This design was run with a modified .lib file in place of the original IHP SG13G2 PDK's. Gate delays, capacitances and power were changed (see the excerpt below), so these are not the results of the original IHP SG13G2. The PDK's .lef, .gds and wire RC files are unchanged.

$ cat src/rtl/hilo_muldiv_ctrl_pkg.sv
// Shared encodings and constants for the HI/LO multiply/divide controller.
// The iterative datapath and the controller both import this package.
package hilo_muldiv_ctrl_pkg;

  localparam logic [1:0] OP_MULT  = 2'd0;
  localparam logic [1:0] OP_MULTU = 2'd1;
  localparam logic [1:0] OP_DIV   = 2'd2;
  localparam logic [1:0] OP_DIVU  = 2'd3;

  typedef enum logic [1:0] {
    ST_IDLE = 2'd0,
    ST_CALC = 2'd1,
    ST_FIX  = 2'd2
  } state_e;

  localparam int          ITER_COUNT = 32;
  localparam logic [31:0] DIV0_LO    = 32'hFFFFFFFF;

  // Two's-complement magnitude when en is set, raw value otherwise.
  function automatic logic [31:0] abs32(input logic [31:0] v, input logic en);
    return (en && v[31]) ? (~v + 32'd1) : v;
  endfunction

endpackage

$ cat src/rtl/muldiv_iter.sv
// One-bit-per-cycle multiply/divide datapath over unsigned magnitudes.
// Multiply is shift-add into {acc_hi, acc_lo}; divide is restoring with acc_hi as remainder.
module muldiv_iter (
  input  logic        clk,
  input  logic        rst,
  input  logic        i_load,
  input  logic        i_step,
  input  logic        i_is_div,
  input  logic [31:0] i_a,
  input  logic [31:0] i_b,
  output logic [31:0] o_hi,
  output logic [31:0] o_lo
);

  logic [31:0] r_acc_hi;
  logic [31:0] r_acc_lo;
  logic [31:0] r_b;

  logic [32:0] w_sum;
  logic [32:0] w_shift;
  logic [31:0] w_diff;
  logic        w_ge;

  // The partial remainder always stays below the divisor, so the low 32 bits
  // of the difference are exact whenever the subtract is taken.
  always_comb begin
    w_sum   = {1'b0, r_acc_hi} + (r_acc_lo[0] ? {1'b0, r_b} : 33'd0);
    w_shift = {r_acc_hi, r_acc_lo[31]};
    w_diff  = w_shift[31:0] - r_b;
    w_ge    = (w_shift >= {1'b0, r_b});
  end

  always_ff @(posedge clk or posedge rst) begin
    if (rst) begin
      r_acc_hi <= 32'd0;
      r_acc_lo <= 32'd0;
      r_b      <= 32'd0;
    end else if (i_load) begin
      r_acc_hi <= 32'd0;
      r_acc_lo <= i_a;
      r_b      <= i_b;
    end else if (i_step) begin
      if (i_is_div) begin
        r_acc_hi <= w_ge ? w_diff : w_shift[31:0];
        r_acc_lo <= {r_acc_lo[30:0], w_ge};
      end else begin
        r_acc_hi <= w_sum[32:1];
        r_acc_lo <= {w_sum[0], r_acc_lo[31:1]};
      end
    end
  end

  assign o_hi = r_acc_hi;
  assign o_lo = r_acc_lo;

endmodule

$ cat src/rtl/hilo_muldiv_ctrl.sv
// HI/LO register file with a 32-iteration multiply/divide sequencer.
// Handshake: start is taken only in IDLE; busy covers CALC and FIX; done pulses once when HI/LO update.
module hilo_muldiv_ctrl
  import hilo_muldiv_ctrl_pkg::*;
(
  input  logic        clk,
  input  logic        rst,
  input  logic        start,
  input  logic [1:0]  op,
  input  logic [31:0] a,
  input  logic [31:0] b,
  input  logic        flush,
  input  logic        mf_req,
  input  logic        hi_we,
  input  logic        lo_we,
  input  logic [31:0] wdata,
  output logic [31:0] hi,
  output logic [31:0] lo,
  output logic        busy,
  output logic        stall,
  output logic        done
);

  localparam logic [4:0] LAST_ITER = 5'(ITER_COUNT - 1);

  state_e      r_state;
  logic [4:0]  r_count;
  logic        r_is_div;
  logic        r_neg_q;
  logic        r_neg_r;
  logic        r_b_zero;
  logic [31:0] r_a_raw;
  logic [31:0] r_hi;
  logic [31:0] r_lo;
  logic        r_done;

  logic        w_is_mul;
  logic        w_is_signed;
  logic        w_load;
  logic        w_step;
  logic [31:0] w_iter_hi;
  logic [31:0] w_iter_lo;
  logic [63:0] w_prod;
  logic [31:0] w_quot;
  logic [31:0] w_rem;
  logic [31:0] w_fix_hi;
  logic [31:0] w_fix_lo;

  assign w_is_mul    = (op == OP_MULT) || (op == OP_MULTU);
  assign w_is_signed = (op == OP_MULT) || (op == OP_DIV);
  assign w_load      = (r_state == ST_IDLE) && start && !flush;
  assign w_step      = (r_state == ST_CALC) && !flush;

  muldiv_iter u_iter (
    .clk      (clk),
    .rst      (rst),
    .i_load   (w_load),
    .i_step   (w_step),
    .i_is_div (r_is_div),
    .i_a      (abs32(a, w_is_signed)),
    .i_b      (abs32(b, w_is_signed)),
    .o_hi     (w_iter_hi),
    .o_lo     (w_iter_lo)
  );

  // Sign fix-up; divide by zero bypasses the datapath result entirely.
  always_comb begin
    w_prod = {w_iter_hi, w_iter_lo};
    if (r_neg_q) w_prod = ~w_prod + 64'd1;
    w_quot = r_neg_q ? (~w_iter_lo + 32'd1) : w_iter_lo;
    w_rem  = r_neg_r ? (~w_iter_hi + 32'd1) : w_iter_hi;
    if (!r_is_div) begin
      w_fix_hi = w_prod[63:32];
      w_fix_lo = w_prod[31:0];
    end else if (r_b_zero) begin
      w_fix_hi = r_a_raw;
      w_fix_lo = DIV0_LO;
    end else begin
      w_fix_hi = w_rem;
      w_fix_lo = w_quot;
    end
  end

  always_ff @(posedge clk or posedge rst) begin
    if (rst) begin
      r_state  <= ST_IDLE;
      r_count  <= 5'd0;
      r_is_div <= 1'b0;
      r_neg_q  <= 1'b0;
      r_neg_r  <= 1'b0;
      r_b_zero <= 1'b0;
      r_a_raw  <= 32'd0;
      r_hi     <= 32'd0;
      r_lo     <= 32'd0;
      r_done   <= 1'b0;
    end else begin
      r_done <= 1'b0;
      if (hi_we) r_hi <= wdata;
      if (lo_we) r_lo <= wdata;
      if (flush) begin
        r_state <= ST_IDLE;
        r_count <= 5'd0;
      end else begin
        case (r_state)
          ST_IDLE: begin
            if (start) begin
              r_is_div <= !w_is_mul;
              r_neg_q  <= w_is_signed && (a[31] ^ b[31]);
              r_neg_r  <= w_is_signed && a[31];
              r_b_zero <= (b == 32'd0);
              r_a_raw  <= a;
              r_count  <= 5'd0;
              r_state  <= ST_CALC;
            end
          end
          ST_CALC: begin
            if (r_count == LAST_ITER) begin
              r_count <= 5'd0;
              r_state <= ST_FIX;
            end else begin
              r_count <= r_count + 5'd1;
            end
          end
          ST_FIX: begin
            // Overrides any mthi/mtlo landing on the same edge.
            r_hi    <= w_fix_hi;
            r_lo    <= w_fix_lo;
            r_done  <= 1'b1;
            r_state <= ST_IDLE;
          end
          default: r_state <= ST_IDLE;
        endcase
      end
    end
  end

  assign hi    = r_hi;
  assign lo    = r_lo;
  assign done  = r_done;
  assign busy  = (r_state != ST_IDLE);
  assign stall = busy && (start || mf_req) && !rst;

endmodule

$ cat config.mk
export PLATFORM = ihp-sg13g2
export DESIGN_NAME = hilo_muldiv_ctrl
export DESIGN_NICKNAME = d
export VERILOG_FILES = /design/src/rtl/hilo_muldiv_ctrl_pkg.sv /design/src/rtl/muldiv_iter.sv /design/src/rtl/hilo_muldiv_ctrl.sv
export SDC_FILE = /design/constraint.sdc
export NUM_CORES = 1
export LEC_CHECK = 0
export BUFFER_PORTS_ARGS = -buffer_cell sg13g2_buf_2
export CORE_UTILIZATION = 50
export CTS_CLUSTER_DIAMETER = 60
export DETAILED_ROUTE_END_ITERATION = 8
export LIB_FILES = /design/modified/sg13g2_stdcell_typ_1p20V_25C.lib
export PLACE_DENSITY = 0.69
export SETUP_SLACK_MARGIN = 0.02
export SKIP_CTS_REPAIR_TIMING = 1
export SYNTH_ARGS = -nofsm -noshare
export SYNTH_HDL_FRONTEND = slang
export SYNTH_SLANG_ARGS = --single-unit
$ cat constraint.sdc
create_clock -name clk -period 5.9 [get_ports clk]
set_clock_uncertainty 0.2 [all_clocks]
set_input_delay 1.18 -clock clk [delete_from_list [all_inputs] [get_ports clk]]
set_output_delay 1.18 -clock clk [all_outputs]
set_load 0.01 [all_outputs]
$ cat ihp-sg13g2_excerpts/config.mk
# From ihp-sg13g2/config.mk (excerpt)
# The design's config.mk overrides what is set with ?=.
export DONT_USE_CELLS += \
sg13g2_lgcp_1 \
sg13g2_sighold \
sg13g2_slgcp_1 \
sg13g2_dfrbp_2
export CORE_MARGIN ?= 17.5
export PLACE_DENSITY ?= 0.65
export MIN_ROUTING_LAYER    ?= Metal2
export MAX_ROUTING_LAYER    ?= Metal5
$ cat ihp-sg13g2_excerpts/tech.lef
# From ihp-sg13g2/lef/sg13g2_tech.lef (excerpt)
LAYER Metal1
  TYPE ROUTING ;
  DIRECTION HORIZONTAL ;
  PITCH 0.42 ;
  WIDTH 0.16 ;
END Metal1
LAYER Metal2
  TYPE ROUTING ;
  DIRECTION VERTICAL ;
  PITCH 0.48 ;
  WIDTH 0.20 ;
END Metal2
LAYER Metal3
  TYPE ROUTING ;
  DIRECTION HORIZONTAL ;
  PITCH 0.42 ;
  WIDTH 0.20 ;
END Metal3
LAYER Metal4
  TYPE ROUTING ;
  DIRECTION VERTICAL ;
  PITCH 0.48 ;
  WIDTH 0.20 ;
END Metal4
LAYER Metal5
  TYPE ROUTING ;
  DIRECTION HORIZONTAL ;
  PITCH 0.42 ;
  WIDTH 0.20 ;
END Metal5
# From ihp-sg13g2/lef/sg13g2_stdcell.lef (excerpt)
SITE CoreSite
  CLASS CORE ;
  SIZE 0.48 BY 3.78 ;
END CoreSite
$ cat ihp-sg13g2_excerpts/setRC.tcl
# From ihp-sg13g2/setRC.tcl (excerpt)
# Resistance in kohm and capacitance in pF, per um of wire. Final timing uses extracted values instead.
set_layer_rc -layer Metal2 -resistance 2.53519E-03 -capacitance 1.69121E-04
set_layer_rc -layer Metal3 -resistance 1.54329E-03 -capacitance 1.82832E-04
set_layer_rc -layer Metal4 -resistance 6.31424E-04 -capacitance 1.66454E-04
set_layer_rc -layer Metal5 -resistance 6.84051E-04 -capacitance 8.57431E-05
set_wire_rc -signal -resistance 2.07259E-03 -capacitance 1.73072E-04
set_wire_rc -clock -resistance 2.48603E-03 -capacitance 1.44812E-04
$ cat ihp-sg13g2_excerpts/modified/cells.lib
/* modified .lib: these are not the original PDK's values */
/* An excerpt, not the whole library; the values are the modified ones that the flow read. It holds,
   for a selection of cell families, the type with the most total area after synthesis of the first
   run. Some cells of the worst setup path after layout of the first run are included. Delay tables
   are given for some arcs of that path, cut to the rows and columns near its slews and loads. Where
   several tables fit an arc's edges, the slowest sets its delay; tables that set no delay on this
   path are left out. The other tables are samples, cut to their first index points. Other cells,
   attributes and tables are omitted. */
/* /design/modified/sg13g2_stdcell_typ_1p20V_25C.lib (modified) */
library (sg13g2_stdcell_typ_1p20V_25C) {
  delay_model : table_lookup;
  capacitive_load_unit (1,pf);
  leakage_power_unit : "1pW";
  time_unit : "1ns";
  voltage_unit : "1V";
  nom_voltage : 1.2;
  power_lut_template (POWER_7x7ds1) {
    variable_1 : input_transition_time;
    variable_2 : total_output_net_capacitance;
  }
  lu_table_template (TIMING_DELAY_7x7ds1) {
    variable_1 : input_net_transition;
    variable_2 : total_output_net_capacitance;
  }
  power_lut_template (passive_POWER_7x1ds1) {
    variable_1 : input_transition_time;
  }
  cell (sg13g2_a21oi_1) {
    area : 9.072;
    cell_leakage_power : 44.646;
    pin (Y) {
      direction : "output";
      function : "!((A1*A2)+B1)";
      max_capacitance : 0.3;
      timing () {
        related_pin : "A1";
        timing_sense : negative_unate;
        timing_type : combinational;
        cell_rise (TIMING_DELAY_7x7ds1) {
          index_1 ("0.0186, 0.0966, 0.174");
          index_2 ("0.001, 0.0234, 0.039");
          values ( \
            "0.0347135, 0.13224, 0.198865", \
            "0.0537594, 0.15626, 0.223198", \
            "0.0641851, 0.176454, 0.244244" \
          );
        }
      }
    }
    pin (A1) {
      direction : "input";
      capacitance : 0.00364684;
      rise_capacitance : 0.00361296;
      fall_capacitance : 0.00368072;
    }
    pin (A2) {
      direction : "input";
      capacitance : 0.00368988;
      rise_capacitance : 0.00374594;
      fall_capacitance : 0.00363382;
    }
    pin (B1) {
      direction : "input";
      capacitance : 0.00348273;
      rise_capacitance : 0.00356805;
      fall_capacitance : 0.00339743;
    }
  }
  cell (sg13g2_and2_1) {
    area : 9.072;
    cell_leakage_power : 75.6855;
    pin (X) {
      direction : "output";
      function : "(A*B)";
      max_capacitance : 0.3;
      timing () {
        related_pin : "A";
        timing_sense : positive_unate;
        timing_type : combinational;
        cell_rise (TIMING_DELAY_7x7ds1) {
          index_1 ("0.0186, 0.0966");
          index_2 ("0.001, 0.0234, 0.039");
          values ( \
            "0.0570158, 0.116171, 0.153755", \
            "0.084699, 0.144691, 0.18221" \
          );
        }
      }
    }
    pin (A) {
      direction : "input";
      capacitance : 0.00289852;
      rise_capacitance : 0.00290058;
      fall_capacitance : 0.00289644;
    }
    pin (B) {
      direction : "input";
      capacitance : 0.00289118;
      rise_capacitance : 0.00295203;
      fall_capacitance : 0.00283032;
    }
  }
  cell (sg13g2_buf_1) {
    area : 7.2576;
    cell_leakage_power : 52.9522;
    pin (X) {
      direction : "output";
      function : "A";
      max_capacitance : 0.3;
    }
    pin (A) {
      direction : "input";
      capacitance : 0.0024671;
      rise_capacitance : 0.00249908;
      fall_capacitance : 0.00243511;
    }
  }
  cell (sg13g2_buf_2) {
    area : 9.072;
    pin (X) {
      direction : "output";
      function : "A";
      max_capacitance : 0.6;
      timing () {
        related_pin : "A";
        timing_sense : positive_unate;
        timing_type : combinational;
        cell_fall (TIMING_DELAY_7x7ds1) {
          index_1 ("0.0186, 0.0966");
          index_2 ("0.0468, 0.078");
          values ( \
            "0.088249, 0.113548", \
            "0.115307, 0.140668" \
          );
        }
      }
    }
    pin (A) {
      direction : "input";
      capacitance : 0.00285499;
      rise_capacitance : 0.00290267;
      fall_capacitance : 0.00280732;
    }
  }
  cell (sg13g2_dfrbpq_1) {
    area : 48.9888;
    cell_leakage_power : 219.522;
    pin (Q) {
      direction : "output";
      function : "IQ";
      max_capacitance : 0.3;
      timing () {
        related_pin : "CLK";
        timing_sense : non_unate;
        timing_type : rising_edge;
        cell_rise (TIMING_DELAY_7x7ds1) {
          index_1 ("0.0186, 0.0966");
          index_2 ("0.001, 0.0234, 0.039");
          values ( \
            "0.139118, 0.197185, 0.235736", \
            "0.172556, 0.231135, 0.269789" \
          );
        }
      }
    }
    pin (CLK) {
      direction : "input";
      capacitance : 0.00368367;
      rise_capacitance : 0.00394924;
      fall_capacitance : 0.00337385;
      internal_power () {
        rise_power (passive_POWER_7x1ds1) {
          index_1 ("0.0186, 0.0966");
          values ( \
            "0.0151341, 0.0146049" \
          );
        }
      }
    }
    pin (D) {
      direction : "input";
      capacitance : 0.00188809;
      rise_capacitance : 0.00187467;
      fall_capacitance : 0.00190153;
    }
    pin (RESET_B) {
      direction : "input";
      capacitance : 0.00676526;
      rise_capacitance : 0.00677846;
      fall_capacitance : 0.00675425;
    }
    ff (IQ,IQN) {
      clear : "RESET_B'";
      clocked_on : "CLK";
      next_state : "D";
    }
  }
  cell (sg13g2_inv_1) {
    area : 5.4432;
    cell_leakage_power : 26.4613;
    pin (Y) {
      direction : "output";
      function : "!(A)";
      max_capacitance : 0.3;
      timing () {
        related_pin : "A";
        timing_sense : negative_unate;
        timing_type : combinational;
        cell_rise (TIMING_DELAY_7x7ds1) {
          index_1 ("0.0186, 0.0966, 0.174");
          index_2 ("0.001, 0.0234");
          values ( \
            "0.0119275, 0.0492402", \
            "0.0231034, 0.0738798", \
            "0.0286864, 0.0933974" \
          );
        }
      }
    }
    pin (A) {
      direction : "input";
      capacitance : 0.00295347;
      rise_capacitance : 0.00300678;
      fall_capacitance : 0.00290018;
    }
  }
  cell (sg13g2_mux2_1) {
    area : 18.144;
    cell_leakage_power : 108.389;
    pin (X) {
      direction : "output";
      function : "(!S*A0)+(S*A1)";
      max_capacitance : 0.3;
      timing () {
        related_pin : "A0";
        timing_sense : positive_unate;
        timing_type : combinational;
        cell_rise (TIMING_DELAY_7x7ds1) {
          index_1 ("0.0186, 0.0966, 0.174");
          index_2 ("0.001, 0.0234, 0.039");
          values ( \
            "0.0738744, 0.139909, 0.181417", \
            "0.107082, 0.173428, 0.215026", \
            "0.12968, 0.196861, 0.238592" \
          );
        }
      }
    }
    pin (A0) {
      direction : "input";
      capacitance : 0.0030308;
      rise_capacitance : 0.00307708;
      fall_capacitance : 0.00298451;
    }
    pin (A1) {
      direction : "input";
      capacitance : 0.00314422;
      rise_capacitance : 0.00319032;
      fall_capacitance : 0.00309813;
    }
    pin (S) {
      direction : "input";
      capacitance : 0.00550484;
      rise_capacitance : 0.00555528;
      fall_capacitance : 0.00545439;
    }
  }
  cell (sg13g2_nand2_1) {
    area : 7.2576;
    cell_leakage_power : 61.7467;
    pin (Y) {
      direction : "output";
      function : "!(A*B)";
      max_capacitance : 0.3;
    }
    pin (A) {
      direction : "input";
      capacitance : 0.00337654;
      rise_capacitance : 0.00342534;
      fall_capacitance : 0.00332774;
    }
    pin (B) {
      direction : "input";
      capacitance : 0.0034844;
      rise_capacitance : 0.00362236;
      fall_capacitance : 0.00334643;
    }
  }
  cell (sg13g2_nand2b_1) {
    area : 9.072;
    pin (Y) {
      direction : "output";
      function : "!(!A_N*B)";
      max_capacitance : 0.3;
      timing () {
        related_pin : "B";
        timing_sense : negative_unate;
        timing_type : combinational;
        cell_fall (TIMING_DELAY_7x7ds1) {
          index_1 ("0.0186, 0.0966, 0.174, 0.3294");
          index_2 ("0.001, 0.0234");
          values ( \
            "0.0291487, 0.10203", \
            "0.0471002, 0.129334", \
            "0.0580779, 0.1531", \
            "0.0723858, 0.192323" \
          );
        }
      }
    }
    pin (A_N) {
      direction : "input";
      capacitance : 0.00262335;
      rise_capacitance : 0.00265836;
      fall_capacitance : 0.00258834;
    }
    pin (B) {
      direction : "input";
      capacitance : 0.00353968;
      rise_capacitance : 0.00367814;
      fall_capacitance : 0.00340124;
    }
  }
  cell (sg13g2_nand2b_2) {
    area : 14.5152;
    pin (Y) {
      direction : "output";
      function : "!(!A_N*B)";
      max_capacitance : 0.6;
      timing () {
        related_pin : "B";
        timing_sense : negative_unate;
        timing_type : combinational;
        cell_fall (TIMING_DELAY_7x7ds1) {
          index_1 ("0.0966, 0.174");
          index_2 ("0.001, 0.0468");
          values ( \
            "0.0373823, 0.13119", \
            "0.0463874, 0.158816" \
          );
        }
      }
    }
    pin (A_N) {
      direction : "input";
      capacitance : 0.00257363;
      rise_capacitance : 0.00261155;
      fall_capacitance : 0.00253572;
    }
    pin (B) {
      direction : "input";
      capacitance : 0.00657032;
      rise_capacitance : 0.0066788;
      fall_capacitance : 0.00646184;
    }
  }
  cell (sg13g2_nor2_1) {
    area : 7.2576;
    cell_leakage_power : 57.2172;
    pin (Y) {
      direction : "output";
      function : "!(A+B)";
      max_capacitance : 0.3;
    }
    pin (A) {
      direction : "input";
      capacitance : 0.00437858;
      rise_capacitance : 0.00433754;
      fall_capacitance : 0.00441962;
    }
    pin (B) {
      direction : "input";
      capacitance : 0.00420345;
      rise_capacitance : 0.00430959;
      fall_capacitance : 0.00409729;
    }
  }
  cell (sg13g2_nor2b_1) {
    area : 9.072;
    pin (Y) {
      direction : "output";
      function : "!(A+!B_N)";
      max_capacitance : 0.3;
      timing () {
        related_pin : "B_N";
        timing_sense : positive_unate;
        timing_type : combinational;
        cell_rise (TIMING_DELAY_7x7ds1) {
          index_1 ("0.0186, 0.0966, 0.174");
          index_2 ("0.001, 0.0234");
          values ( \
            "0.0682961, 0.193039", \
            "0.100158, 0.225136", \
            "0.12064, 0.24579" \
          );
        }
      }
    }
    pin (A) {
      direction : "input";
      capacitance : 0.00420981;
      rise_capacitance : 0.00431623;
      fall_capacitance : 0.0041034;
    }
    pin (B_N) {
      direction : "input";
      capacitance : 0.00326294;
      rise_capacitance : 0.00330643;
      fall_capacitance : 0.00321947;
    }
  }
  cell (sg13g2_nor3_2) {
    area : 16.3296;
    pin (Y) {
      direction : "output";
      function : "!(A+B+C)";
      max_capacitance : 0.6;
      timing () {
        related_pin : "C";
        timing_sense : negative_unate;
        timing_type : combinational;
        cell_rise (TIMING_DELAY_7x7ds1) {
          index_1 ("0.0186, 0.0966, 0.174, 0.3294");
          index_2 ("0.001, 0.0468");
          values ( \
            "0.043983, 0.24085", \
            "0.066051, 0.268697", \
            "0.0796015, 0.297776", \
            "0.0982186, 0.354168" \
          );
        }
      }
    }
    pin (A) {
      direction : "input";
      capacitance : 0.00829395;
      rise_capacitance : 0.00819923;
      fall_capacitance : 0.00838868;
    }
    pin (B) {
      direction : "input";
      capacitance : 0.00828259;
      rise_capacitance : 0.00828022;
      fall_capacitance : 0.00828495;
    }
    pin (C) {
      direction : "input";
      capacitance : 0.00802346;
      rise_capacitance : 0.00827014;
      fall_capacitance : 0.00777678;
    }
  }
  cell (sg13g2_o21ai_1) {
    area : 9.072;
    cell_leakage_power : 96.2464;
    pin (Y) {
      direction : "output";
      function : "!((A1+A2)*B1)";
      max_capacitance : 0.3;
      timing () {
        related_pin : "B1";
        timing_sense : negative_unate;
        timing_type : combinational;
        when : "(!A1 * A2)";
        cell_rise (TIMING_DELAY_7x7ds1) {
          index_1 ("0.0186, 0.0966");
          index_2 ("0.001, 0.0234, 0.039");
          values ( \
            "0.0238523, 0.0945153, 0.142097", \
            "0.0454927, 0.134003, 0.18262" \
          );
        }
      }
      internal_power () {
        related_pin : "B1";
        rise_power (POWER_7x7ds1) {
          index_1 ("0.0186, 0.0966");
          index_2 ("0.001, 0.0234");
          values ( \
            "0.00201958, 0.00263202", \
            "0.00183669, 0.00235055" \
          );
        }
      }
    }
    pin (A1) {
      direction : "input";
      capacitance : 0.00441673;
      rise_capacitance : 0.00453808;
      fall_capacitance : 0.00429539;
    }
    pin (A2) {
      direction : "input";
      capacitance : 0.00437619;
      rise_capacitance : 0.00462108;
      fall_capacitance : 0.00413129;
    }
    pin (B1) {
      direction : "input";
      capacitance : 0.00420462;
      rise_capacitance : 0.0043225;
      fall_capacitance : 0.00408673;
    }
  }
  cell (sg13g2_or2_1) {
    area : 9.072;
    cell_leakage_power : 83.8734;
    pin (X) {
      direction : "output";
      function : "(A+B)";
      max_capacitance : 0.3;
    }
    pin (A) {
      direction : "input";
      capacitance : 0.00303656;
      rise_capacitance : 0.00302494;
      fall_capacitance : 0.00304817;
    }
    pin (B) {
      direction : "input";
      capacitance : 0.00282546;
      rise_capacitance : 0.00288922;
      fall_capacitance : 0.00276168;
    }
  }
  cell (sg13g2_or4_1) {
    area : 14.5152;
    pin (X) {
      direction : "output";
      function : "(A+B+C+D)";
      max_capacitance : 0.3;
      timing () {
        related_pin : "A";
        timing_sense : positive_unate;
        timing_type : combinational;
        cell_fall (TIMING_DELAY_7x7ds1) {
          index_1 ("0.0186, 0.0966");
          index_2 ("0.001, 0.0234, 0.039");
          values ( \
            "0.132291, 0.194037, 0.223192", \
            "0.150882, 0.212614, 0.242279" \
          );
        }
      }
    }
    pin (A) {
      direction : "input";
      capacitance : 0.00318306;
      rise_capacitance : 0.00319925;
      fall_capacitance : 0.00316686;
    }
    pin (B) {
      direction : "input";
      capacitance : 0.00307149;
      rise_capacitance : 0.00311467;
      fall_capacitance : 0.00302833;
    }
    pin (C) {
      direction : "input";
      capacitance : 0.0030312;
      rise_capacitance : 0.00309391;
      fall_capacitance : 0.00296851;
    }
    pin (D) {
      direction : "input";
      capacitance : 0.00293022;
      rise_capacitance : 0.00305848;
      fall_capacitance : 0.00280195;
    }
  }
  cell (sg13g2_xnor2_1) {
    area : 14.5152;
    cell_leakage_power : 109.07;
    pin (Y) {
      direction : "output";
      function : "!(A^B)";
      max_capacitance : 0.3;
      timing () {
        related_pin : "A";
        timing_sense : non_unate;
        timing_type : combinational;
        cell_rise (TIMING_DELAY_7x7ds1) {
          index_1 ("0.0186, 0.0966, 0.174");
          index_2 ("0.001, 0.0234, 0.039");
          values ( \
            "0.0429729, 0.147268, 0.218314", \
            "0.0647309, 0.172681, 0.244014", \
            "0.0782473, 0.19463, 0.26658" \
          );
        }
      }
      internal_power () {
        related_pin : "B";
        rise_power (POWER_7x7ds1) {
          index_1 ("0.0186, 0.0966");
          index_2 ("0.001, 0.0234");
          values ( \
            "0.0127275, 0.0126746", \
            "0.012188, 0.0124402" \
          );
        }
      }
    }
    pin (A) {
      direction : "input";
      capacitance : 0.00680237;
      rise_capacitance : 0.00684253;
      fall_capacitance : 0.00676221;
    }
    pin (B) {
      direction : "input";
      capacitance : 0.00615686;
      rise_capacitance : 0.00618263;
      fall_capacitance : 0.00613108;
    }
  }
}
# results with the modified .lib
-- Yosys cells after proc, flatten, opt, wreduce, memory -nomap -nowiden
Cells that the tools add are included.
- eq/ne operators: 7
- mux-type cells: 33
- $lt $le $gt $ge: 1
- bitwise gates (word level): 7
- $add $sub $neg: 8
- reduce and logical (&&, ||, !) cells: 23
- operators by type and width (kind ; number):
    2-to-1 mux 32 bit ; 22
    adder 32 x 1 -> 32 bit, second input constant ; 4
    NOT 32 bit ; 4
    adder 64 x 1 -> 64 bit, second input constant ; 1
    2-to-1 mux 64 bit ; 1
    NOT 64 bit ; 1
    adder 32 x 33 -> 33 bit ; 1
    >= comparator 33 x 32 -> 1 bit ; 1
    zero test 32 bit ; 1
    subtractor 32 bit ; 1
    2-to-1 mux 5 bit ; 3
    one-hot mux 5 bit (2 select lines) ; 1
    logical AND 1 bit ; 8
    2-to-1 mux 2 bit ; 3
    adder 5 x 1 -> 5 bit, second input constant ; 1
    == test 5 bit, second input constant ; 1
    == test 2 x 1 -> 1 bit, second input constant ; 2
    == test 2 bit, second input constant ; 2
    zero test 2 bit ; 2
    one-hot mux 2 bit (2 select lines) ; 1
    AND reduction 2 bit ; 2
    nonzero test 2 bit ; 2
    zero test 1 bit ; 3
    logical OR 1 bit ; 3
    7 further kinds ; 8
- bits in registers: 204
- output and inout bits: 67
- input port bits: 105

-- Longest topological paths before layout
Gate-level depths: netlist of the first run.
- word-level depth: 7
- mapped depth: 22

-- Hierarchy
A second synthesis of the first run with hierarchy kept.
- cells, all modules: 2521
- area, all modules: 32783.1 µm²
- by module, submodules not included (module ; area each (µm²) ; cells an instance ; times used):
    muldiv_iter ; 17080.9 ; 1395 ; 1
    hilo_muldiv_ctrl ; 15702.2 ; 1126 ; 1

-- Least setup slack after synthesis of the first run
Ideal clock, no wire load.
- kind: input to register
- start: input a[0]
- end: register u_iter.r_acc_lo[31] (netlist: u_iter.o_lo[31])
- data arrival time: 3.057 ns
- data required time: 5.587 ns
- cell stages on the path: 19
- path slack: 2.530 ns
- library setup time: 0.113 ns
- path through: buf_4 > or4_1 > nor4_2 > nand4_1 > buf_2 > or4_1 > nor4_2 > nand2b_2 > or4_1 > buf_2 > or4_1 > nor3_2 > nand2b_1 > nor3_2 > nor2b_1 > nand2b_1 > o21ai_1 > nand3_1 > o21ai_1
- cells in the longest elaborated chain, start to end: 4
- RTL lines (what ; line ; text):
    start: declaration ; hilo_muldiv_ctrl.sv:10 ; input logic [31:0] a,
    NOT 32 bit ; hilo_muldiv_ctrl_pkg.sv:21 ; return (en && v[31]) ? (~v + 32'd1) : v;
    adder 32 x 1 -> 32 bit ; hilo_muldiv_ctrl_pkg.sv:21 ;
    2-to-1 mux 32 bit ; hilo_muldiv_ctrl_pkg.sv:21 ;
    2-to-1 mux 32 bit ; muldiv_iter.sv:38 ; end else if (i_load) begin
    end signal: assignment ; muldiv_iter.sv:40 ; r_acc_lo <= i_a;
    end signal: assignment ; muldiv_iter.sv:45 ; r_acc_lo <= {r_acc_lo[30:0], w_ge};
    end signal: assignment ; muldiv_iter.sv:48 ; r_acc_lo <= {w_sum[0], r_acc_lo[31:1]};
    end: declaration ; muldiv_iter.sv:16 ; logic [31:0] r_acc_lo;
No other way between the ends.
A chain may end at the register's enable or synchronous reset.

-- Worst setup path in the final report of the first run
Same ends and word-level chain as after synthesis.

-- The excerpt's cells in the synthesized netlist of the first run
- cells by type (cell type ; number ; area of all instances (µm²)):
    dfrbpq_1 ; 204 ; 9993.7
    o21ai_1 ; 354 ; 3211.5
    xnor2_1 ; 161 ; 2336.9
    nand2_1 ; 321 ; 2329.7
    buf_1 ; 236 ; 1712.8
    a21oi_1 ; 171 ; 1551.3
    nor2_1 ; 141 ; 1023.3
    mux2_1 ; 54 ; 979.8
    nand2b_1 ; 68 ; 616.9
    inv_1 ; 83 ; 451.8
    and2_1 ; 47 ; 426.4
    nor2b_1 ; 46 ; 417.3
    or2_1 ; 33 ; 299.4
    buf_2 ; 28 ; 254.0
    or4_1 ; 11 ; 159.7
    nor3_2 ; 9 ; 147.0
    nand2b_2 ; 6 ; 87.1
    types not in the excerpt (21) ; 421 ; 5190.8
    total ; 2394 ; 31189.3

-- Slew, load and delay along the final worst setup path of the first run
Loads are pin plus wire capacitance. Wire resistance can move a delay away from a plain table lookup.
- kind: input to register
- input arrival: 1.1800 ns
- arc by arc (cell type ; arc ; edges ; input wire delay (ns) ; input slew (ns) ; fanout ; output load (pF) ; arc delay (ns)):
    buf_2 ; A -> X ; fall -> fall ; 0.0004 ; 0.0009 ; 6 ; 0.0533 ; 0.0861
    or4_1 ; A -> X ; fall -> fall ; 0.0022 ; 0.0649 ; 3 ; 0.0214 ; 0.1993
    nor4_2 ; D -> Y ; fall -> rise ; 0.0003 ; 0.0750 ; 4 ; 0.0276 ; 0.2294
    nand4_1 ; D -> Y ; rise -> fall ; 0.0007 ; 0.2673 ; 4 ; 0.0256 ; 0.2731
    or4_1 ; D -> X ; fall -> fall ; 0.0006 ; 0.2392 ; 3 ; 0.0197 ; 0.1987
    nor4_2 ; D -> Y ; fall -> rise ; 0.0005 ; 0.0720 ; 2 ; 0.0129 ; 0.1435
    nand2b_2 ; B -> Y ; rise -> fall ; 0.0001 ; 0.1578 ; 4 ; 0.0210 ; 0.0917
    or4_1 ; D -> X ; fall -> fall ; 0.0004 ; 0.0728 ; 4 ; 0.0177 ; 0.1587
    or4_1 ; D -> X ; fall -> fall ; 0.0001 ; 0.0647 ; 3 ; 0.0170 ; 0.1547
    nor3_2 ; C -> Y ; fall -> rise ; 0.0001 ; 0.0628 ; 2 ; 0.0099 ; 0.0952
    nand2b_1 ; B -> Y ; rise -> fall ; 0.0001 ; 0.0951 ; 3 ; 0.0206 ; 0.1185
    nor3_2 ; C -> Y ; fall -> rise ; 0.0001 ; 0.1033 ; 2 ; 0.0098 ; 0.1066
    nor2b_1 ; B_N -> Y ; rise -> rise ; 0.0001 ; 0.1003 ; 2 ; 0.0113 ; 0.1586
    nand2b_1 ; B -> Y ; rise -> fall ; 0.0001 ; 0.1043 ; 2 ; 0.0099 ; 0.0813
    o21ai_1 ; A2 -> Y ; fall -> rise ; 0.0001 ; 0.0582 ; 1 ; 0.0045 ; 0.0900
    nand3_1 ; C -> Y ; rise -> fall ; 0.0000 ; 0.0767 ; 1 ; 0.0051 ; 0.0784
    o21ai_1 ; B1 -> Y ; fall -> rise ; 0.0000 ; 0.0590 ; 1 ; 0.0023 ; 0.0398
- data arrival time: 3.4895 ns
- data required time: 5.7948 ns
- path slack: 2.3053 ns

# results with the modified .lib
==> results by group, run 1 <==
Run status
  • Run status: completed

Routing
  • DRC errors left: 0
  • Routed via count divided by cell count: approximately 6.6
  • First drt pass iteration count: 5
  • Post-route ant nets: 0
  • Wire per inst: 28.46 um
  • Initial detailed-routing violation count: 1191
  • Final WL: 73620 um
  • Via count: 17054

Floorplanning
  • CORE AREA: 0.06121 mm2
  • IO Count: 172
  • Die W: ~280 um
  • DIE AREA: 0.08109 mm2
  • Die height: around 280 um
  • Tap Cells: 0
  • Starting Density: between 50% and 60%
  • Site Rows: 65

Global routing
  • Largest net degree at the start of global routing: 9
  • Initial antenna violation count: 0
  • Vias in the first global route: between 15000 and 20000
  • First-pass GRT wire length: 113000 um
  • Total global-route track usage: 11.64%
  • Global route total overflow: 0

Timing
  • Final Max Slew Viols: 0
  • Max-fanout violation count: 0
  • Slew headroom: 85.02%
  • Final setup fails: 0
  • Final Hold Viols: 0
  • RSZ-0062 raised after global routing: no
  • Post-layout min period: between 3 and 4 ns
  • Final period utilization: 60.93%
  • Setup TNS: 0 ns
  • FMAX: between 200 and 300 MHz
  • Slew @ Worst Pin: roughly 0.38 ns

Clocking
  • Clk buf depth: 3
  • Max H-tree Level: 3
  • CTS tree: built
  • Total CTS buffers: 39
  • Reg clk slew, reported paths: 0.02 ns
  • Worst-skew pair later-pin latency: 0.21 ns
  • CTS sink count: 204
  • Root Buffer: buf_8

Logic synthesis
  • Mapped Area: 0.03119 mm2
  • Synthesized Nets: 2499
  • #FFs+latches synth: slightly above 200
  • Synth Instances: around 2400
  • Avg Cell Area, Syn: between 10 and 15 um2
  • Library cells used by synthesis: 38
  • Register area share after synthesis: 32.04%
  • Synthesis warning total: 1

Setup path
  • Arrival @ worst endpoint: 3.49 ns
  • Most frequent cell on the critical path: or4_1
  • Critical-path top delay cell: nand4_1
  • Slowest stage delay, CP: ~0.27 ns
  • Critical path, cell by cell: buf_2 -> or4_1 -> nor4_2 -> nand4_1 -> or4_1 -> nor4_2 -> nand2b_2 -> or4_1 -> or4_1 -> nor3_2 -> nand2b_1 -> nor3_2 -> nor2b_1 -> nand2b_1 -> o21ai_1 -> nand3_1 -> o21ai_1
  • Crit Path Max Fanout: 6
  • WS Path Type: input port to flop
  • CP endpoint kind: flop
  • CP Buf/Inv Count: 1
  • Startpoint types: input port
  • Critical path's top delay family: simple AND/OR/NAND/NOR gates
  • WP data required: a little under 6 ns

Power and ir drop
  • Power density over cell area: 264.5 mW/mm2
  • Max VDD drop: 5.760 mV
  • LEAKAGE: 0.7973 uW

Cells and area
  • Final nets: 2677
  • Share of cells above drive strength 1: 10.01%
  • # fillers: roughly 3500
  • Design area: 0.03426 mm2
  • Final core occ: 55.97%
  • Layout Area Growth over Synthesis: 9.836%
  • # diodes: 0

Placement
  • Dpl hpwl: 60590 um
  • I/O Buffers: 171
  • Final estimated routing congestion in global placement: 0.5404
  • Placed inst area: 0.03226 mm2

Hold path
  • Worst Hold Class: flop to flop

Flow run
  • Number of max-cap violations: 0
## power breakdown
part           switching (uW)  internal (uW)
clock network             536           1950
logic                    1800           1420
registers                 284           3080
## cell usage in the layout, fill, tap and decap left out, types with 9 or more instances in the layout
cell / Yosys / final
a21oi_1: 171 / 171
or3_1: 18 / 18
a21o_1: 32 / 32
a221oi_1: 31 / 31
or2_1: 33 / 33
and2_1: 47 / 47
mux2_1: 54 / 54
nor2_1: 141 / 141
nor2b_1: 46 / 46
nor3_1: 34 / 34
buf_1: 236 / 249
a22oi_1: 101 / 101
xor2_1: 85 / 85
nand3_1: 50 / 50
nand2b_1: 68 / 68
buf_16: 1 / 34
or4_1: 11 / 11
xnor2_1: 161 / 161
buf_8: 2 / 15
inv_1: 83 / 83
o21ai_1: 354 / 354
dfrbpq_1: 204 / 204
nand4_1: 11 / 11
nor3_2: 9 / 9
nand2_1: 321 / 321
buf_2: 28 / 171
## synth_stat cells, drive strengths merged
cell    count  area share, %
nand2b     74            2.3
or3        18           0.73
inv        83            1.4
a21o       32            1.3
mux2       55            3.2
xor2       85            4.0
buf       283            7.3
nor3       43            1.5
nand3b      7           0.29
nand4      11           0.38
a22oi     101            3.5
nor2b      48            1.4
dfrbpq    204             32
or4        11           0.51
nor4       13           0.70
o21ai     354             10
and2       47            1.4
a221oi     31            1.4
nand2     322            7.5
nand3      50            1.5
nor2      145            3.4
or2        33           0.96
a21oi     173            5.1
xnor2     161            7.5
and3        6           0.24
and4        4           0.19
## final cells by class
| cell class | count | area (um2) | share of cell area, % |
|---|---|---|---|
| clock buffers | 55 | 1983 | 5.788 |
| clock inverters | 1 | 18.14 | 0.05296 |
| inverters | 83 | 451.8 | 1.319 |
| multi-input cells | 1824 | 18460 | 53.87 |
| flip-flops and latches | 204 | 9994 | 29.17 |
| repair buffers | 420 | 3358 | 9.802 |
## metrics by stage
step	cells	power, uW	setup WS (ns)	hold WS (ns)
6_report	2587	9063	2.305	0.05651
3_3_place_gp	2531	6479	2.169	0.04217
2_1_floorplan	2394	6075	1.710	0.03495
5_1_grt	2587	9429	2.135	0.07379
3_5_place_dp	2531	6539	2.141	0.04538
4_1_cts	2587	9024	2.356	0.05903
## flip-flops by register name, indices dropped and copies added (netlist names)
register and flops:
lo 32, u_iter.o_hi 32, r_b_zero 1, r_count 5, u_iter.o_lo 32, r_neg_r 1, r_a_raw 32, r_is_div 1
done 1, r_neg_q 1, r_state 2, hi 32, u_iter.r_b 32
## kinds of logic after synthesis
| logic type | Yosys count | synth area share [%] |
|---|---|---|
| multiplexers | 55 | 3.205 |
| XOR/XNOR | 246 | 11.45 |
| flip-flops | 204 | 32.04 |
| AND/OR/NAND/NOR | 832 | 22.89 |
| AO/OA/AOI/OAI | 691 | 21.62 |
| buffers and inverters | 366 | 8.796 |
## worst min-delay path, stage by stage (launching register included)
cell and delay, ns:
dfrbpq_1 0.17, inv_1 0.03, nor2_1 0.03
## per-layer routing
| metal | vias up | GRT usage [%] | share of wire, % | routed length, um |
|---|---|---|---|---|
| Metal2 | 7829 | 26.80 | 47 | 34410 |
| Metal3 | 629 | 19.52 | 47 | 34540 |
| Metal5 | - | 0 | 0.038 | 28 |
| Metal1 | 8582 | - | - | - |
| Metal4 | 14 | 0.9522 | 6.3 | 4634 |
## path summary, 6_finish.rpt
kind,start,endpoint,slack (ns),cells after the start
setup / recovery,a[0],u_iter.o_lo[31],2.31,17
hold / removal,r_count[4],r_state[1],0.06,2
setup reg to reg,u_iter.o_hi[1],u_iter.o_hi[6],2.76,19
hold reg to reg,r_count[4],r_state[1],0.06,2
max in group asynchronous,rst,r_a_raw[3],3.46,7
min in group asynchronous,rst,r_count[2],1.02,2
Power figures use the tool's default switching activity.
==> run 2: changes to the inputs <==
==> constraint.sdc (replaced) <==
create_clock -name clk -period 3.75 [get_ports clk]
set_clock_uncertainty 0.2 [all_clocks]
set_input_delay 0.75 -clock clk [delete_from_list [all_inputs] [get_ports clk]]
set_output_delay 0.75 -clock clk [all_outputs]
set_load 0.01 [all_outputs]
# results with the modified .lib
==> run 2 against run 1 <==
Compared with the run above: critical endpoint unchanged; flip-flop and latch count unchanged; register-to-register slack worse by 2.0 ns; combinational power grew 59%; wire length is 0.13% higher; sequential share of layout area about the same; clock power rose by 57%; via count about the same.
==> results by group, run 2 (synthesized netlist as in run 1, its figures left out) <==
Setup path
  • Reg2reg path depth: 18 (-1)
  • Critical-path top delay cell: nand4_1
  • CP endpoint kind: flop
  • Crit Path Max Fanout: 6 (unchanged)
  • Slowest stage delay, CP: 0.28 ns (about the same)
  • Arrival @ worst endpoint: 3.09 ns (-0.40 ns)
  • WP data required: 3.64 ns (-2.15 ns)
  • Critical path, cell by cell: buf_2 -> or4_1 -> nor4_2 -> nand4_1 -> or4_1 -> nor4_2 -> nand2b_2 -> or4_1 -> or4_1 -> nor3_2 -> nand2b_1 -> nor3_2 -> nor2b_1 -> nand2b_1 -> o21ai_1 -> nand3_1 -> o21ai_1
  • FF-to-FF End: u_iter.o_hi[5]
  • Crit path from: a[0]
  • R2R Path Start: u_iter.o_hi[1]
  • WS Path Type: input port to flop
  • Most frequent cell on the critical path: or4_1
  • R2R Setup Slk: 0.72 ns (-2.04 ns)
  • Startpoint types: input port

Clocking
  • Total CTS buffers: 39 (unchanged)
  • CTS tree: built
  • Worst-skew pair later-pin latency: 0.21 ns (about the same)
  • CTS sink count: 204 (unchanged)
  • Root Buffer: buf_8
  • Reg clk slew, reported paths: 0.02 ns (about the same)
  • Clk buf depth: 3 (unchanged)
  • Max H-tree Level: 3 (unchanged)

Routing
  • Routed via count divided by cell count: 6.589 (about the same)
  • Via count: 17045 (-0.053%)
  • Wire per inst: 28.49 um (+0.13%)
  • Final WL: 73720 um (+0.13%)
  • First drt pass iteration count: 5 (unchanged)
  • Initial detailed-routing violation count: 1278 (+7.3%)
  • DRC errors left: 0 (unchanged)
  • Post-route ant nets: 0 (unchanged)

Run status
  • Run status: completed

Hold path
  • Worst Hold Class: flop to flop
  • Worst hold path depth: 2 (unchanged)
  • Hold EP: r_state[1]
  • Hold_sp: r_count[4]

Floorplanning
  • Starting Density: 50.96% (unchanged)
  • IO Count: 172 (unchanged)
  • Die height: 284.8 um (unchanged)
  • DIE AREA: 0.08109 mm2 (unchanged)
  • Site Rows: 65 (unchanged)
  • CORE AREA: 0.06121 mm2 (unchanged)
  • Tap Cells: 0 (unchanged)
  • Die W: 284.8 um (unchanged)

Cells and area
  • Final core occ: 56.01% (about the same)
  • Layout Cells excl Fill: 2587 (unchanged)
  • # diodes: 0 (unchanged)
  • Final nets: 2678 (+0.037%)
  • Most frequent cells in the layout: 354 x o21ai_1, 321 x nand2_1, 245 x buf_1, 204 x dfrbpq_1, 175 x buf_2
  • Share of cells above drive strength 1: 10.20% (+0.19 points)
  • Register Area: 0.009994 mm2 (unchanged)
  • Area of the multi-input gates: 0.01846 mm2 (unchanged)
  • # fillers: 3461 (unchanged)
  • Most common cell after layout, fill and taps aside: o21ai_1
  • Layout Area Growth over Synthesis: 9.912% (about the same)

Timing
  • Post-layout min period: 3.199 ns
  • RSZ-0062 raised after global routing: no
  • Slew headroom: 68.18% (-17 points)
  • Final Hold Viols: 0 (unchanged)
  • Setup TNS: 0 ns (unchanged)
  • Slew @ Worst Pin: 0.7979 ns (+0.4222 ns)
  • FMAX: roughly 310 MHz
  • Final period utilization: 85.29%
  • Max-fanout violation count: 0 (unchanged)
  • Final setup fails: 0 (unchanged)
  • Final Max Slew Viols: 0 (unchanged)

Placement
  • I/O Buffers: 171 (unchanged)
  • Placed cell count: 2532 (+0.040%)
  • Final estimated routing congestion in global placement: 0.5469 (+1.2%)
  • Dpl hpwl: 60160 um (-0.71%)

Power and ir drop
  • Max VDD drop: 17.80 mV (+210%)
  • Clock Power Share: 27.3% (about the same)
  • Switching pwr: 4118 uW (+57%)
  • Sequential power share: 37.0% (-0.2 points)
  • Sw Share: 28.84% (about the same)
  • LEAKAGE: 0.7974 uW (about the same)
  • Power density over cell area: 416.6 mW/mm2 (+57%)
  • P_int: 10160 uW (+58%)
  • Combinational share of power: 35.7% (+0.3 points)

Global routing
  • Global route total overflow: 0 (unchanged)
  • First-pass GRT wire length: 112800 um (-0.23%)
  • Initial antenna violation count: 0 (unchanged)
  • Vias in the first global route: 17027 (+0.89%)
  • Total global-route track usage: 11.64% (about the same)
  • Largest net degree at the start of global routing: 9 (unchanged)

Flow run
  • Number of max-cap violations: 0 (unchanged)
-- run 2: routing by layer --
layer	wire length [um]	global-route usage [%]	share of wire, %
Metal5	68	0.03835	0.092
Metal4	5020	1.291	6.8
Metal3	34800	19.55	47
Metal2	33830	26.41	46
-- run 2: worst max path at each step --
stage | endpoint | slack, ns
3_5_place_dp | u_iter.o_lo[31] | 0.44
6_report | u_iter.o_lo[31] | 0.55
3_3_place_gp | u_iter.o_lo[31] | 0.48
2_1_floorplan | u_iter.o_lo[31] | 0.81
4_1_cts | u_iter.o_lo[31] | 0.60
5_1_grt | u_iter.o_hi[5] | 0.37
-- run 2: final cells by class --
type                            count  area share [%]
Clock buffer                       53           5.747
Multi-Input combinational cell   1824           53.83
Timing Repair Buffer              421           9.886
Sequential cell                   204           29.15
Inverter                           83           1.323
Clock inverter                      2         0.06351
-- run 2: stage by stage --
| stage | instance area, um2 | power [uW] | setup slack (ns) | hold slack, ns |
|---|---|---|---|---|
| floorplan | 31200 | 9535 | 0.8098 | 0.03495 |
| global placement | 32290 | 10230 | 0.4775 | 0.04968 |
| detailed placement | 32290 | 10320 | 0.4375 | 0.05417 |
| CTS | 34280 | 14220 | 0.6050 | 0.06616 |
| global route | 34280 | 14880 | 0.3718 | 0.07782 |
| finish | 34280 | 14280 | 0.5515 | 0.06408 |
-- run 2: worst max-delay path: cells and delay by family --
family / cells / cell delay [ns]
simple gates: 14 / 2.09
compound gates: 2 / 0.14
buf+inv: 1 / 0.08
-- run 2: power by group through the flow --
| stage | Combinational [uW] | Clock [uW] | Sequential, uW |
|---|---|---|---|
| after detailed placement | 5010 | 0 | 5300 |
| after CTS | 5040 | 3900 | 5280 |
| after floorplan | 4570 | 0 | 4970 |
| final | 5110 | 3900 | 5280 |
| after global placement | 4930 | 0 | 5290 |
| after global routing | 5550 | 3990 | 5340 |
==> run 3: changes to the inputs <==
--- a/config.mk
+++ b/config.mk
@@ -5,11 +5,13 @@
 export SDC_FILE = /design/constraint.sdc
 export NUM_CORES = 1
 export LEC_CHECK = 0
+export ABC_AREA = 1
 export BUFFER_PORTS_ARGS = -buffer_cell sg13g2_buf_2
 export CORE_UTILIZATION = 50
 export CTS_CLUSTER_DIAMETER = 60
 export DETAILED_ROUTE_END_ITERATION = 8
 export LIB_FILES = /design/modified/sg13g2_stdcell_typ_1p20V_25C.lib
+export MAX_ROUTING_LAYER = Metal4
 export PLACE_DENSITY = 0.69
 export SETUP_SLACK_MARGIN = 0.02
 export SKIP_CTS_REPAIR_TIMING = 1
# results with the modified .lib
==> run 3 against run 2 <==
Compared with the run above: register-to-register slack got worse by 0.23 ns; non-clock buffer count decreased by 57; final cell count increased by 11%; worst hold slack lost 0.026 ns; global-route usage increased by 4.1 points; wire length up 0.56%; flip-flop and latch count unchanged; synthesized cell count is 8.3% higher; cell area rose by 1.7%; critical path depth up 47; synthesized area grew 3.8%.
==> results by group, run 3 <==
Cells and area
  • Final nets: 2948 (+10%)
  • # diodes: 0 (unchanged)
  • Layout Cells excl Fill: 2870 (+11%)
  • Layout Area Growth over Synthesis: 7.708%
  • Share of cells above drive strength 1: 16.06% (+5.9 points)
  • Most frequent cells in the layout: 564 x nand2_1, 399 x inv_1, 204 x dfrbpq_1, 197 x nand3_1, 193 x buf_1
  • Most common cell after layout, fill and taps aside: nand2_1
  • Design area: 0.03486 mm2 (+1.7%)

Logic synthesis
  • Most common flop cell mapped by yosys: dfrbpq_1
  • Synthesized Nets: 2698 (+8.0%)
  • Avg Cell Area, Syn: 12.48 um2 (-4.2%)
  • Top cells by area, synth: dfrbpq_1 31%, nand2_1 13%, inv_1 6.7%
  • #FFs+latches synth: 204 (unchanged)
  • Library cells used by synthesis: 38 (unchanged)
  • Most numerous cell in the Yosys netlist: nand2_1
  • Synth Instances: 2593 (+8.3%)
  • Mapped Area: 0.03237 mm2 (+3.8%)
  • Register area share after synthesis: 30.88% (-1.2 points)
  • Synth top area share: 30.88% (-1.2 points)
  • Synthesis warning total: 1 (unchanged)
  • Area leader, netlist: dfrbpq_1
  • Top cells by count, synth: 564 x nand2_1, 400 x inv_1, 204 x dfrbpq_1

Setup path
  • Crit path from: u_iter.o_lo[0]
  • Startpoint types: flop
  • WP data required: 3.65 ns (about the same)
  • WS Path Type: flop to flop
  • CP Capture Point: hi[23]
  • FF-to-FF End: hi[23]
  • Reg2reg path depth: 64 (+46)
  • Arrival @ worst endpoint: 3.16 ns (+0.07 ns)
  • R2R Path Start: u_iter.o_lo[0]
  • Most frequent cell on the critical path: inv_2
  • Crit Path Max Fanout: 8 (+2)
  • CP endpoint kind: flop
  • R2R Setup Slk: 0.49 ns (-0.23 ns)
  • Critical-path top delay cell: dfrbpq_1
  • Slowest stage delay, CP: 0.28 ns (about the same)

Floorplanning
  • CORE AREA: 0.06335 mm2 (+3.5%)
  • Die height: 289.4 um (+1.6%)
  • Starting Density: 51.09% (+0.13 points)
  • Die W: 289.4 um (+1.6%)
  • Tap Cells: 0 (unchanged)
  • IO Count: 172 (unchanged)
  • Site Rows: 66 (+1.5%)
  • DIE AREA: 0.08377 mm2 (+3.3%)

Timing
  • Final Hold Viols: 0 (unchanged)
  • Slew headroom: 83.42% (+15 points)
  • Slew @ Worst Pin: 0.4158 ns (-0.3820 ns)
  • Final period utilization: 86.86% (+1.6 points)
  • RSZ-0062 raised after global routing: no
  • Final worst slack: 0.4929 ns (-0.05862 ns)
  • Final setup fails: 0 (unchanged)
  • Max-fanout violation count: 0 (unchanged)
  • FMAX: 307.0 MHz (-1.8%)
  • Min Hold Slack: 0.03795 ns (-0.02613 ns)
  • Post-layout min period: 3.257 ns (+0.05862 ns)
  • Setup TNS: 0 ns (unchanged)
  • Final Max Slew Viols: 0 (unchanged)

Routing
  • Final WL: 74130 um (+0.56%)
  • Wire per inst: 25.83 um (-9.4%)
  • Post-route ant nets: 0 (unchanged)
  • DRC errors left: 0 (unchanged)
  • Routed via count divided by cell count: 6.112 (-7.2%)
  • First drt pass iteration count: 5 (unchanged)
  • Via count: 17541 (+2.9%)
  • Initial detailed-routing violation count: 1271 (-0.55%)

Global routing
  • Global route total overflow: 0 (unchanged)
  • First-pass GRT wire length: 115000 um (+2.0%)
  • Vias in the first global route: 17463 (+2.6%)
  • Initial antenna violation count: 0 (unchanged)
  • Total global-route track usage: 15.73% (+4.1 points)
  • Largest net degree at the start of global routing: 9 (unchanged)

Placement
  • Placed inst area: 0.03231 mm2 (about the same)
  • Setup WS pre-CTS: 0.5295 ns (+0.09198 ns)
  • Final estimated routing congestion in global placement: 0.7308 (+34%)
  • Placed cell count: 2799 (+11%)
  • I/O Buffers: 171 (unchanged)
  • Dpl hpwl: 60540 um (+0.63%)

Clocking
  • CTS tree: built
  • Max H-tree Level: 3 (unchanged)
  • CTS sink count: 204 (unchanged)
  • Clk buf depth: 3 (unchanged)
  • Total CTS buffers: 42 (+7.7%)
  • Worst-skew pair later-pin latency: 0.22 ns (about the same)
  • Reg clk slew, reported paths: 0.02 ns (about the same)
  • Root Buffer: buf_8

Run status
  • Run status: completed

Power and ir drop
  • Max VDD drop: 20.29 mV (+14%)
  • Power density over cell area: 440.7 mW/mm2 (+5.8%)
  • LEAKAGE: 0.8371 uW (+5.0%)

Hold path
  • Worst Hold Class: flop to flop

Flow run
  • Number of max-cap violations: 0 (unchanged)
==> run 3: routing by layer <==
layer,routed length (um),share of wire (%),up-vias,track usage (%)
Metal5,0,0,-,-
Metal1,-,-,8909,-
Metal3,32290,44,635,18.06
Metal4,4302,5.8,0,0.4650
Metal2,37540,51,7997,28.05
==> run 3: cells by family (layout without fill, tap and decap cells) <==
logic type,count (synthesis),in the layout,share of synthesized area (%)
compound gates,524,524,15.95
xor+xnor,100,100,4.485
buf+inv,662,939,18.72
flops,204,204,30.88
mux,62,62,3.588
simple gates,1041,1041,26.38
==> run 3: through the flow <==
stage / util (%) / power, uW
3_3_place_gp: 51.01 / 10350
3_5_place_dp: 51.01 / 10430
2_1_floorplan: - / 10310
5_1_grt: 55.03 / 15990
4_1_cts: 55.03 / 15290
6_report: 55.03 / 15360
==> run 3: critical path: cells and delay by family (launching register included) <==
family          cells  cell delay (ns)
simple gates       32             1.83
flops               1             0.28
buf+inv            30             0.74
compound gates      1             0.05
xor+xnor            1             0.06
==> run 3: area by class of cell <==
type	count	area, um2
Multi-Input combinational cell	1727	16320
Timing Repair Buffer	364	2952
Inverter	504	3052
Sequential cell	204	9994
Clock buffer	67	2506
Clock inverter	4	43.55
Fill cell	3720	28490
==> run 3: power by group <==
| group | internal, uW | total [uW] | switching [uW] |
|---|---|---|---|
| registers | 5100 | 5630 | 527 |
| clock network | 3880 | 4850 | 973 |
| logic | 1900 | 4880 | 2980 |
==> run 3: worst min-delay path by stage <==
stage,startpoint,endpoint,slack [ns],depth (start not counted)
after CTS,r_count[1],r_count[1],0.04,2
final,r_count[3],r_count[3],0.04,2
after detailed placement,r_count[1],r_count[1],0.03,2
after global routing,r_count[3],r_count[3],0.05,2
after floorplan,r_count[1],r_count[1],0.02,2
after global placement,r_count[3],r_count[3],0.03,2
